===== src/rtl/hex_led_arbiter.sv =====
// Two-requester arbiter for the 6-digit hex display with a minimum dwell per owner.
// Optional leading-zero blanking of hex_blank is enabled by defining HEX_LZB_EN.
module hex_led_arbiter #(
   parameter int DIGITS      = 6,
   parameter int HOLD_CYCLES = 50000000,
   parameter int CNT_WIDTH   = 26
) (
   input  logic                  clk,
   input  logic                  reset_n,
   input  logic                  req0_valid,
   input  logic [4*DIGITS-1:0]   req0_data,
   output logic                  req0_ready,
   input  logic                  req1_valid,
   input  logic [4*DIGITS-1:0]   req1_data,
   output logic                  req1_ready,
   output logic [4*DIGITS-1:0]   hex_led,
   output logic [DIGITS-1:0]     hex_blank,
   output logic                  owner,
   output logic                  busy
);

   localparam int DW = 4*DIGITS;
   localparam logic [CNT_WIDTH-1:0] HOLD_LOAD = CNT_WIDTH'(HOLD_CYCLES - 1);

   typedef enum logic [1:0] {
      IDLE  = 2'd0,
      DWELL = 2'd1,
      OPEN  = 2'd2
   } state_t;

   state_t               state;
   logic [CNT_WIDTH-1:0] counter;
   logic                 xfer0;
   logic                 xfer1;
   logic                 xfer_any;
   logic [DW-1:0]        xfer_data;

   // In OPEN the non-owner wins ties so a waiting source is never starved.
   always_comb begin
      req0_ready = 1'b0;
      req1_ready = 1'b0;
      case (state)
         IDLE: begin
            req0_ready = 1'b1;
            req1_ready = ~req0_valid;
         end
         DWELL: begin
            req0_ready = ~owner;
            req1_ready = owner;
         end
         OPEN: begin
            if (owner) begin
               req0_ready = 1'b1;
               req1_ready = ~req0_valid;
            end else begin
               req1_ready = 1'b1;
               req0_ready = ~req1_valid;
            end
         end
         default: begin
            req0_ready = 1'b0;
            req1_ready = 1'b0;
         end
      endcase
   end

   assign xfer0     = req0_valid & req0_ready;
   assign xfer1     = req1_valid & req1_ready;
   assign xfer_any  = xfer0 | xfer1;
   assign xfer_data = xfer1 ? req1_data : req0_data;

   always_ff @(posedge clk or negedge reset_n) begin
      if (!reset_n) begin
         state   <= IDLE;
         counter <= '0;
         hex_led <= '0;
         owner   <= 1'b0;
         busy    <= 1'b0;
      end else begin
         case (state)
            IDLE, OPEN: begin
               if (xfer_any) begin
                  hex_led <= xfer_data;
                  owner   <= xfer1;
                  counter <= HOLD_LOAD;
                  state   <= DWELL;
                  busy    <= 1'b1;
               end
            end
            DWELL: begin
               // Owner writes refresh the value but never extend the dwell.
               if (xfer_any) begin
                  hex_led <= xfer_data;
               end
               if (counter == '0) begin
                  state <= OPEN;
                  busy  <= 1'b0;
               end else begin
                  counter <= counter - 1'b1;
               end
            end
            default: begin
               state <= IDLE;
               busy  <= 1'b0;
            end
         endcase
      end
   end

`ifdef HEX_LZB_EN
   // Digit i is blanked when it and every more significant digit are zero; digit 0 always shows.
   function automatic logic [DIGITS-1:0] lzb_mask(input logic [DW-1:0] value);
      logic              run;
      logic [DIGITS-1:0] mask;
      run  = 1'b1;
      mask = '0;
      for (int unsigned i = DIGITS; i > 0; i--) begin
         run         = run & (value[4*(i-1) +: 4] == 4'h0);
         mask[i-1]   = run & (i != 1);
      end
      return mask;
   endfunction

   always_ff @(posedge clk or negedge reset_n) begin
      if (!reset_n) begin
         hex_blank <= '0;
      end else if (xfer_any) begin
         hex_blank <= lzb_mask(xfer_data);
      end
   end
`else
   assign hex_blank = '0;
`endif

endmodule


===== config.mk =====
export PLATFORM = ihp-sg13g2
export DESIGN_NAME = hex_led_arbiter
export DESIGN_NICKNAME = d
export VERILOG_FILES = /design/src/rtl/hex_led_arbiter.sv
export SDC_FILE = /design/constraint.sdc
export NUM_CORES = 1
export LEC_CHECK = 0
export ABC_AREA = 0
export BUFFER_PORTS_ARGS = -buffer_cell sg13g2_buf_2
export CELL_PAD_IN_SITES_DETAIL_PLACEMENT = 1
export CELL_PAD_IN_SITES_GLOBAL_PLACEMENT = 2
export CORE_AREA = 20 20 137 140
export DETAILED_ROUTE_END_ITERATION = 8
export DIE_AREA = 0 0 157 160
export MAX_ROUTING_LAYER = Metal4
export PLACE_DENSITY_LB_ADDON = 0.1
export SETUP_SLACK_MARGIN = 0.02
export SLEW_MARGIN = 40
export SYNTH_ARGS = -nofsm -noshare
export SYNTH_HDL_FRONTEND = slang
export SYNTH_SLANG_ARGS = --single-unit

===== constraint.sdc =====
create_clock -name clk -period 2.3 [get_ports clk]
set_clock_uncertainty 0.15 [all_clocks]
set_input_delay 0.345 -clock clk [delete_from_list [all_inputs] [get_ports clk]]
set_output_delay 0.345 -clock clk [all_outputs]
set_load 0.02 [all_outputs]

* After elaboration in Yosys (flattened, before gate mapping)
Cells that the tools add are included.
** Word-level totals
- Bits of input ports :: 52
- Bits in registers :: 54
- Logic and storage cells :: 40
** Operators by class
- Add/sub/neg operators :: 1
- Bitwise operators :: 6
- Reductions and logical operators :: 9
- Muxes and demuxes :: 14
- Equality and inequality tests :: 5
** Operator list (count)
- 26-bit two-way mux :: 2
- 26-bit one-hot mux with 2 select lines :: 1
- 26-bit zero test :: 1
- 26-bit by 1-bit subtractor with 26-bit output (second input constant) :: 1
- 24-bit two-way mux :: 1
- 2-bit inequality test (second input constant) :: 3
- 1-bit one-hot mux with 3 select lines :: 2
- 2-bit AND reduction :: 3
- 1-bit two-way mux :: 4
- 2-bit two-way mux :: 2
- 2-bit one-hot mux with 2 select lines :: 1
- 1-bit NOT :: 3
- 3-bit AND reduction :: 1
- 3-bit OR reduction :: 1
- 1-bit AND :: 2
- 2-bit by 1-bit equality test with 1-bit output (second input constant) :: 1
- 2-bit equality test (second input constant) :: 1
- 2-bit zero test :: 1
- 1-bit one-hot mux with 2 select lines :: 1
- 2-bit nonzero test :: 1
- 2-bit OR reduction :: 1
- 1-bit OR :: 1

* Depth between registers and ports, before layout
Gate-level depths: netlist of the first run.
- Word-level depth :: 7
- Gate-level depth with buffers :: 8
- Depth with buffers taken out :: 5

* Least setup slack after synthesis of the first run
No wires, ideal clock.
- Path type :: input port to flip-flop
- Start :: input port req1_valid
- End :: register hex_led[0]
- Data arrival time :: 1.346 ns
- Data required time :: 2.028 ns
- Buffers on the path :: 1
- Setup slack :: 0.682 ns
- Library setup time :: 0.122 ns
- Cell stages on the path :: 6
- Path through :: nor2b_1 -> o21ai_1 -> nand2_1 -> buf_1 -> mux2_1 -> mux2_1
** On the way
- Word-level cells in the longest chain between the ends :: 6
- Elaborated cells on any way between the ends :: 8
** RTL lines
- from (decl) :: RTL line 13 : input logic req1_valid,
- 1-bit NOT :: RTL line 57 : req0_ready = ~req1_valid;
- 1-bit two-way mux :: RTL line 52 : if (owner) begin
- 1-bit one-hot mux with 3 select lines :: RTL line 42 : case (state)
- net req0_ready :: RTL line 12 : output logic req0_ready,
- 1-bit AND :: RTL line 67 : assign xfer0 = req0_valid & req0_ready;
- 1-bit OR :: RTL line 69 : assign xfer_any = xfer0 | xfer1;
- 2-bit AND reduction (no source line)
- to (signal assigned) :: RTL line 83 : hex_led <= xfer_data;
- to (signal assigned) :: RTL line 93 : hex_led <= xfer_data;
- to (decl) :: RTL line 16 : output logic [4*DIGITS-1:0] hex_led,
The timed path passes the listed nets, and every way through them passes these cells.
A chain may end at the register's enable or synchronous reset.

* Worst setup path after layout of the first run
- Start :: register counter[0]
- End :: register counter[14]
** On the way
- Word-level cells in the longest chain between the ends :: 3
- Elaborated cells on any way between the ends :: 6
** RTL lines
- from (decl) :: RTL line 32 : logic [CNT_WIDTH-1:0] counter;
- from (signal assigned) :: RTL line 99 : counter <= counter - 1'b1;
- 26-bit by 1-bit subtractor with 26-bit output or 26-bit zero test (tied branches) :: RTL line 99, 95
- 26-bit two-way mux or 2-bit inequality test (tied branches)
- 26-bit one-hot mux with 2 select lines or 3-bit AND reduction (tied branches)
Several ways; a longest one is shown, not always the timed one. The select of a mux whose other input is x is not followed.

==> impl_metrics.yaml, run 1 <==
clocking:
  cts-root-buf: "buf_4"
  cts_sinks: 53
  ctsHtreeMaxLevel: 3
  clk_latency_ns: 0.24
  hold_buffers: 0
  cts_resized: 0
  cts_tree: "done"
  path_clk_slew_ns: 0.05
  postCtsSetupRepairBufs: 0
  cts_inserted_buffers: 9
  cts_buffer_depth: 2
synth:
  synthFlopType: "dfrbpq_1"
  synth-seq-cells: 53
  synth-seq-area-share_pct: 51.39
  synth.cell_area_um2: 5053
  postSynthAreaPerCell_um2: 18.78
  yosys.area_share.xor_xnor_pct: 1.149
  yosys.area_share.simple_pct: 15.05
  synth_compound_area_share_pct: 9.903
  ys.warnings.count: 1
  synth_comb_area_leader: "multiplexers"
  synth.distinct_cells: 28
  synth_mux_area_share_pct: 17.95
  syn_inst: 269
critical_path:
  end_kind: "flop"
  worstPathMaxFanout: 8
  path_class: "reg -> reg"
  critical-path-max-stage-delay_ns: 0.38
  cp.depth: 6
  crit_path_cell_trace: "nor4_2, nand4_1, o21ai_1, buf_1, a221oi_1, a21o_1"
  crit_path_top_delay_cell: "o21ai_1"
  cpLargestDelayFamily: "compound AO/OA/AOI/OAI gates"
  cp.arrival_ns: 1.89
  worst-path-buf-inv: 1
  crit_required_ns: 2.28
  reg2regPathDepth: 6
  critPathLaunchType: "flop"
floorplanning:
  die-area_um2: 25120
  dieHeight_um: 160
  io_pins: 86
  tap_cells: 0
  core_region_area_um2: 13670
  die_w_um: 157
  rows: 31
  initial_core_util_pct: 36.97
cells_and_area:
  fillCellCount: 933
  drive_gt1_share_pct: 24.53
  num-nets-final: 422
  diodes: 0
  layout_common_cells: "buf_2 (79), dfrbpq_1 (53), mux2_1 (50)"
  final_common_cell: "buf_2"
  syn_to_final_growth_pct: 18.64
  final_util_pct: 43.86
  final_cells: 371
  multiInputGateArea_um2: 2226
  final-seq-area_um2: 2596
pwr:
  p_sw_share_pct: 25.07
  p_int_w: 0.002157
  p_per_area_nw_per_um2: 480.2
  seq_power_share_pct: 58.7
  combPwrFrac_pct: 28.9
  p_leak_nw: 479.3
  vdd_drop_max_mv: 4.117
  power_switching_w: 0.0007216
  pwr-share-clk_pct: 12.4
min_path:
  whs_path_depth: 2
  hp-class: "in -> reg"
timing:
  max_freq_mhz: 523.1
  worstMarginPinSlew_ns: 0.3921
  setup_tns_ns: 0
  rsz0062_at_grt: "false"
  post-route-min-period_ns: 1.912
  finalSetupViolCount: 0
  slew_violations: 0
  period_share_pct: 83.11
  slew_headroom_pct: 84.36
  hold_viol_final: 0
  drv_fanout: 0
placed_design:
  place_congestion: 0.5618
  port-buffer-count: 79
  place_inst: 359
  hpwl_mm: 8.983
run:
  drv_cap: 0
global_routing:
  grt_pass1_vias: 2572
  grt_remaining_overflow: 0
  antenna_found_initial: 0
  track_usage_pct: 8.578
  grt_pass1_wl_mm: 17.45
  grt_max_degree: 9
drt:
  vias_per_cell: 6.264
  vias: 2324
  route.detailed.drc: 0
  routed_wl_mm: 11.33
  drt_pre_antenna_iters: 4
  ant_nets: 0
  wl_per_cell_um: 30.53
  drt_iter0_drc: 80
status:
  status: "complete, no violations"
-- power groups by stage --
stage,Sequential (W),Clock (W),Combinational (W)
floorplan,0.00181,0,0.000421
global placement,0.00170,0,0.000844
detailed placement,0.00171,0,0.000839
CTS,0.00169,0.000371,0.000850
global route,0.00171,0.000404,0.000907
finish,0.00169,0.000357,0.000833
-- metrics by stage --
stage                     hold slack, ns  power [W]  worst slack (ns)  area [um^2]
after detailed placement          0.1416   0.002549            0.4155         5848
final                             0.1443   0.002879            0.3885         5995
after CTS                         0.1331   0.002911            0.3988         5995
after floorplan                   0.1194   0.002229            0.6824         5089
after global routing              0.1099   0.003022            0.2191         5995
after global placement            0.1450   0.002540            0.4813         5848
-- state kept, by name, summed over array words and instances (netlist names) --
name     cells
busy         1
counter     26
hex_led     24
owner        1
state        1
-- cell families (layout without fill, tap and decap cells) --
family                 after synthesis  after routing
flip-flops                          53             53
AO/OA/AOI/OAI                       46             46
multiplexers                        50             50
buffers and inverters               34            131
other                                1              6
AND/OR/NAND/NOR                     81             81
XOR/XNOR                             4              4
-- cell type report --
type / count / area share, %
multi-input cells: 181 / 37.14
repair buffers: 105 / 15.10
inverters: 14 / 1.271
flip-flops and latches: 53 / 43.31
clock buffers: 9 / 2.179
clock inverters: 3 / 0.2724
tie cells: 6 / 0.7264
-- synthesized netlist by cell type (4+ instances only) --
library cell / instances / area share, %
nor3_1: 13 / 2.3
nand4_1: 6 / 1.3
a22oi_1: 11 / 2.4
or2_1: 4 / 0.72
buf_1: 19 / 2.7
and2_1: 8 / 1.4
nor4_1: 7 / 1.5
a21oi_1: 7 / 1.3
a21o_1: 7 / 1.8
nor2_1: 19 / 2.7
o21ai_1: 14 / 2.5
mux2_1: 50 / 18
dfrbpq_1: 53 / 51
inv_1: 14 / 1.5
nand2_1: 8 / 1.1
a221oi_1: 7 / 2.0
-- layer usage --
| metal | up-vias | GRT usage (%) | wire [um] |
|---|---|---|---|
| Metal4 | 0 | 0 | 119 |
| Metal1 | 1202 | - | - |
| Metal3 | 16 | 10.26 | 5386 |
| Metal2 | 1106 | 15.03 | 5821 |
| Metal5 | - | - | 0 |
-- path summary, 6_finish.rpt --
check / startpoint / to / slack (ns)
worst max-delay path: counter[0] / counter[14] / 0.39
worst min-delay path: req1_data[7] / hex_led[7] / 0.14
worst max register to register: counter[0] / counter[14] / 0.39
worst min register to register: counter[13] / counter[13] / 0.16
max in group asynchronous: reset_n / hex_led[17] / 1.28
min in group asynchronous: reset_n / hex_led[9] / 0.21
Note: power is estimated with default switching activity, not from simulation.
==> inputs of run 2 (changes only) <==
- CORE_AREA: 20 20 137 140 -> 20 20 142 145
- DIE_AREA: 0 0 157 160 -> 0 0 162 165
- clock period: 2.3 -> 1.82 ns (I/O delays scaled with it)
==> run 2 against run 1 <==
Critical path depth grew 1. Count of clock-buffer cells in the layout is the same. Register-to-register slack lost 0.11 ns.
==> impl_metrics.yaml, run 2 (synthesis results as in run 1) <==
cells_and_area:
  fillCellCount: 1018
  layout_common_cells: "buf_2 (83), dfrbpq_1 (53), mux2_1 (50)"
  drive_gt1_share_pct: 25.99
  diodes: 0
  stdcell_area_um2: 6076
  final_cells: 377
  syn_to_final_growth_pct: 20.25
  final_common_cell: "buf_2"
  largest_register_ffs: 26
  regMostFlops: "counter"
  reg.largest.list: "counter (26), hex_led (24)"
  num-nets-final: 428
timing:
  drv_fanout: 0
  hold_slack_ns: 0.07997
  slew_headroom_pct: 89.54
  finalSetupViolCount: 0
  hold_viol_final: 0
  max_freq_mhz: 647.3
  rsz0062_at_grt: "false"
  period_share_pct: 84.89
  post-route-min-period_ns: 1.545
  setup_tns_ns: 0
  fin_ws_ns: 0.2750
  worstMarginPinSlew_ns: 0.2623
  slew_violations: 0
placed_design:
  place_inst: 365
  port-buffer-count: 79
  place_area_um2: 5929
  place_congestion: 0.6782
  hpwl_mm: 8.993
  detailedPlace.worstSlack_ns: 0.2585
global_routing:
  grt_max_degree: 9
  grt_pass1_wl_mm: 17.47
  grt_remaining_overflow: 0
  track_usage_pct: 8.154
  antenna_found_initial: 0
  grt_pass1_vias: 2606
floorplanning:
  rows: 32
  initial_core_util_pct: 34.40
  die_w_um: 162
  dieHeight_um: 165
  io_pins: 86
  tap_cells: 0
  die-area_um2: 26730
  core_region_area_um2: 14690
pwr:
  vdd_drop_max_mv: 7.660
  p_leak_nw: 539.9
  p_per_area_nw_per_um2: 599.9
drt:
  wl_per_cell_um: 30.15
  route.detailed.drc: 0
  ant_nets: 0
  vias_per_cell: 6.106
  vias: 2302
  drt_iter0_drc: 70
  drt_pre_antenna_iters: 4
  routed_wl_mm: 11.37
critical_path:
  reg2reg_slack_ns: 0.28
  reg2reg_to: "counter[18]"
  end_kind: "flop"
  worstPathMaxFanout: 7
  crit_path_cell_trace: "nor4_1, nand4_1, o21ai_1, buf_4, buf_8, a22oi_1, o21ai_1"
  critical-path-max-stage-delay_ns: 0.27
  crit_path_top_delay_cell: "nor4_1"
  cpMostUsedCell: "o21ai_1"
  cp-endpoint: "counter[18]"
  critPathLaunchType: "flop"
  reg2regPathDepth: 7
  cp.arrival_ns: 1.49
  crit_required_ns: 1.77
  r2r-start: "counter[8]"
  path_class: "reg -> reg"
  startpoint: "counter[8]"
status:
  status: "complete, no violations"
clocking:
  cts-root-buf: "buf_4"
  cts_inserted_buffers: 9
  cts_buffer_depth: 2
  postCtsSetupRepairBufs: 0
  ctsHtreeMaxLevel: 3
  clk_latency_ns: 0.24
  cts_resized: 0
  cts_sinks: 53
  hold_buffers: 0
  path_clk_slew_ns: 0.05
  cts_tree: "done"
min_path:
  hp-class: "in -> reg"
run:
  drv_cap: 0
-- run 2: cell types whose count changed in the layout (fill, tap and decap cells not counted), sizes merged --
cell	change
buf	+6
-- run 2: metal layers --
layer / share of wire (%) / wire length (um) / track usage (%) / vias up
Metal1: - / - / - / 1211
Metal2: 50 / 5661 / 13.82 / 1079
Metal3: 50 / 5655 / 10.01 / 12
Metal4: 0.45 / 51 / 0 / 0
Metal5: 0 / 0 / - / -
-- run 2: final cells by class --
cell class	instances	area, um^2	share of cell area, %
clock buffers	9	130.6	2.150
clock inverters	3	16.33	0.2687
inverters	14	76.20	1.254
multi-input cells	181	2226	36.64
flip-flops and latches	53	2596	42.73
tie cells	6	43.55	0.7166
repair buffers	111	987.0	16.24
-- run 2: stage by stage --
step | power, W | utilization (%)
2_1_floorplan | 0.002816 | -
3_3_place_gp | 0.003227 | 40.37
3_5_place_dp | 0.003233 | 40.37
4_1_cts | 0.003696 | 41.37
5_1_grt | 0.003835 | 41.37
6_report | 0.003645 | 41.37
-- run 2: worst min-delay path by stage --
stage,start,endpoint,slack (ns),cells past startpoint
finish,req1_data[7],hex_led[7],0.08,2
global route,req1_data[3],hex_led[3],0.06,2
CTS,req1_data[16],hex_led[16],0.07,2
detailed placement,counter[13],counter[13],0.14,1
global placement,counter[13],counter[13],0.14,1
floorplan,counter[13],counter[13],0.12,1
-- run 2: worst max-delay path: cells and delay by family (launching register included) --
| family | cells | cell delay [ns] |
|---|---|---|
| simple gates | 2 | 0.46 |
| compound gates | 3 | 0.33 |
| flops | 1 | 0.22 |
| buf+inv | 2 | 0.25 |
-- run 2: power by group --
group | internal (W) | switching [W]
Clock | 0.000188 | 0.000263
Combinational | 0.000560 | 0.000501
Sequential | 0.00199 | 0.000144
==> inputs of run 3 (changes only) <==
- clock period: 1.82 -> 1.5 ns (I/O delays scaled with it)
==> run 3 against run 2 <==
Combinational power grew 34%. Via count grew 8.1%. Critical path depth is the same.
==> impl_metrics.yaml, run 3 (synthesis results as in run 1) <==
cells_and_area:
  diodes: 0
  num-nets-final: 469
  final_common_cell: "buf_2"
  layout_common_cells: "buf_2 (95), dfrbpq_1 (52), mux2_1 (50)"
  regMostFlops: "counter"
  drive_gt1_share_pct: 28.71
  largest_register_ffs: 26
  final_util_pct: 44.78
  reg.largest.list: "counter (26), hex_led (24)"
  final_cells: 418
  syn_to_final_growth_pct: 30.16
global_routing:
  grt_pass1_vias: 2757
  grt_max_degree: 9
  grt_pass1_wl_mm: 18.67
  track_usage_pct: 8.715
  antenna_found_initial: 0
  grt_remaining_overflow: 0
floorplanning:
  core_region_area_um2: 14690
  die-area_um2: 26730
  die_w_um: 162
  io_pins: 86
  rows: 32
  tap_cells: 0
  initial_core_util_pct: 34.40
  dieHeight_um: 165
drt:
  routed_wl_mm: 12.39
  vias: 2489
  route.detailed.drc: 0
  drt_iter0_drc: 75
  drt_pre_antenna_iters: 4
  wl_per_cell_um: 29.63
  ant_nets: 0
  vias_per_cell: 5.955
critical_path:
  cpLargestDelayFamily: "compound AO/OA/AOI/OAI gates"
  crit_path_top_delay_cell: "dfrbpq_1"
  crit_path_cell_trace: "nor4_2, buf_2, nand4_1, o21ai_1, buf_2, a221oi_1, a21o_1"
  cp-endpoint: "counter[14]"
  critical-path-max-stage-delay_ns: 0.19
  end_kind: "flop"
  r2r-start: "counter[9]"
  cp.depth: 7
  critPathLaunchType: "flop"
  worstPathMaxFanout: 7
  path_class: "reg -> reg"
  reg2regPathDepth: 7
  startpoint: "counter[9]"
  cp.arrival_ns: 1.41
  cpMostUsedCell: "buf_2"
  worst-path-buf-inv: 2
  reg2reg_to: "counter[14]"
  crit_required_ns: 1.48
  reg2reg_slack_ns: 0.07
placed_design:
  place_congestion: 0.6619
  hpwl_mm: 9.810
  place_inst: 393
  port-buffer-count: 79
timing:
  hold_viol_final: 0
  worstMarginPinSlew_ns: 0.2342
  drv_fanout: 0
  finalSetupViolCount: 0
  rsz0062_at_grt: "true"
  period_share_pct: 95.10
  max_freq_mhz: 701.0
  setup_tns_ns: 0
  post-route-min-period_ns: 1.427
  slew_headroom_pct: 90.66
  slew_violations: 0
pwr:
  p_per_area_nw_per_um2: 690.8
  p_total_w: 0.004543
  vdd_drop_max_mv: 6.012
  p_leak_nw: 506.4
clocking:
  cts-root-buf: "buf_4"
  path_clk_slew_ns: 0.05
  ctsHtreeMaxLevel: 3
  cts_buffer_depth: 2
  cts_tree: "done"
  clk_latency_ns: 0.24
  cts_inserted_buffers: 9
  cts_sinks: 53
min_path:
  hp-class: "in -> reg"
status:
  status: "complete, no violations"
run:
  drv_cap: 0
run 3: metrics by stage:
step                      setup WS (ns)  hold slack [ns]  cell area [um^2]
after floorplan                 0.02791           0.1194              5108
after global routing           -0.02405        0.0001414              6577
after global placement          0.05433           0.1347              6180
after detailed placement        0.04193           0.1403              6180
final                           0.07345          0.02601              6577
after CTS                       0.02345         0.008315              6327
run 3: power by group:
| group | internal [W] | switching, W |
|---|---|---|
| combinational | 0.000747 | 0.000678 |
| clock | 0.000228 | 0.000328 |
| sequential | 0.00242 | 0.000147 |
run 3: timing repair:
action | 4_1_cts | 5_1_grt
hold buffers | 0 | 11
setup endpoints to repair | 0 | 25
hold endpoints to repair | 0 | 11
setup buffers | 0 | 2
gates resized for setup | 0 | 7
run 3: area by class of cell:
class	instances	area, um^2
tie	6	43.55
fill	1019	8112
sequential	53	2598
clock buffer	9	130.6
multi-input combinational	181	2283
clock inverter	3	16.33
timing repair buffer	152	1430
inverter	14	76.20
run 3: worst min path at each step:
| stage | from | to | slack (ns) | cells after the start |
|---|---|---|---|---|
| finish | req1_data[0] | hex_led[0] | 0.03 | 2 |
| global route | req1_data[13] | hex_led[13] | 0.0001 | 2 |
| CTS | req1_data[17] | hex_led[17] | 0.008 | 2 |
| detailed placement | counter[13] | counter[13] | 0.14 | 1 |
| global placement | counter[13] | counter[13] | 0.13 | 1 |
| floorplan | counter[13] | counter[13] | 0.12 | 1 |
run 3: routing by layer:
metal   global-route usage, %  routed length, um
Metal5                      -                  0
Metal4                      0                 42
Metal3                  9.740               5276
Metal2                  16.06               7068
run 3: worst reg2reg max path: stages (launching register included):
cell	delay [ns]
dfrbpq_1	0.19
nor4_2	0.15
buf_2	0.13
nand4_1	0.15
o21ai_1	0.17
buf_2	0.16
a221oi_1	0.09
a21o_1	0.12
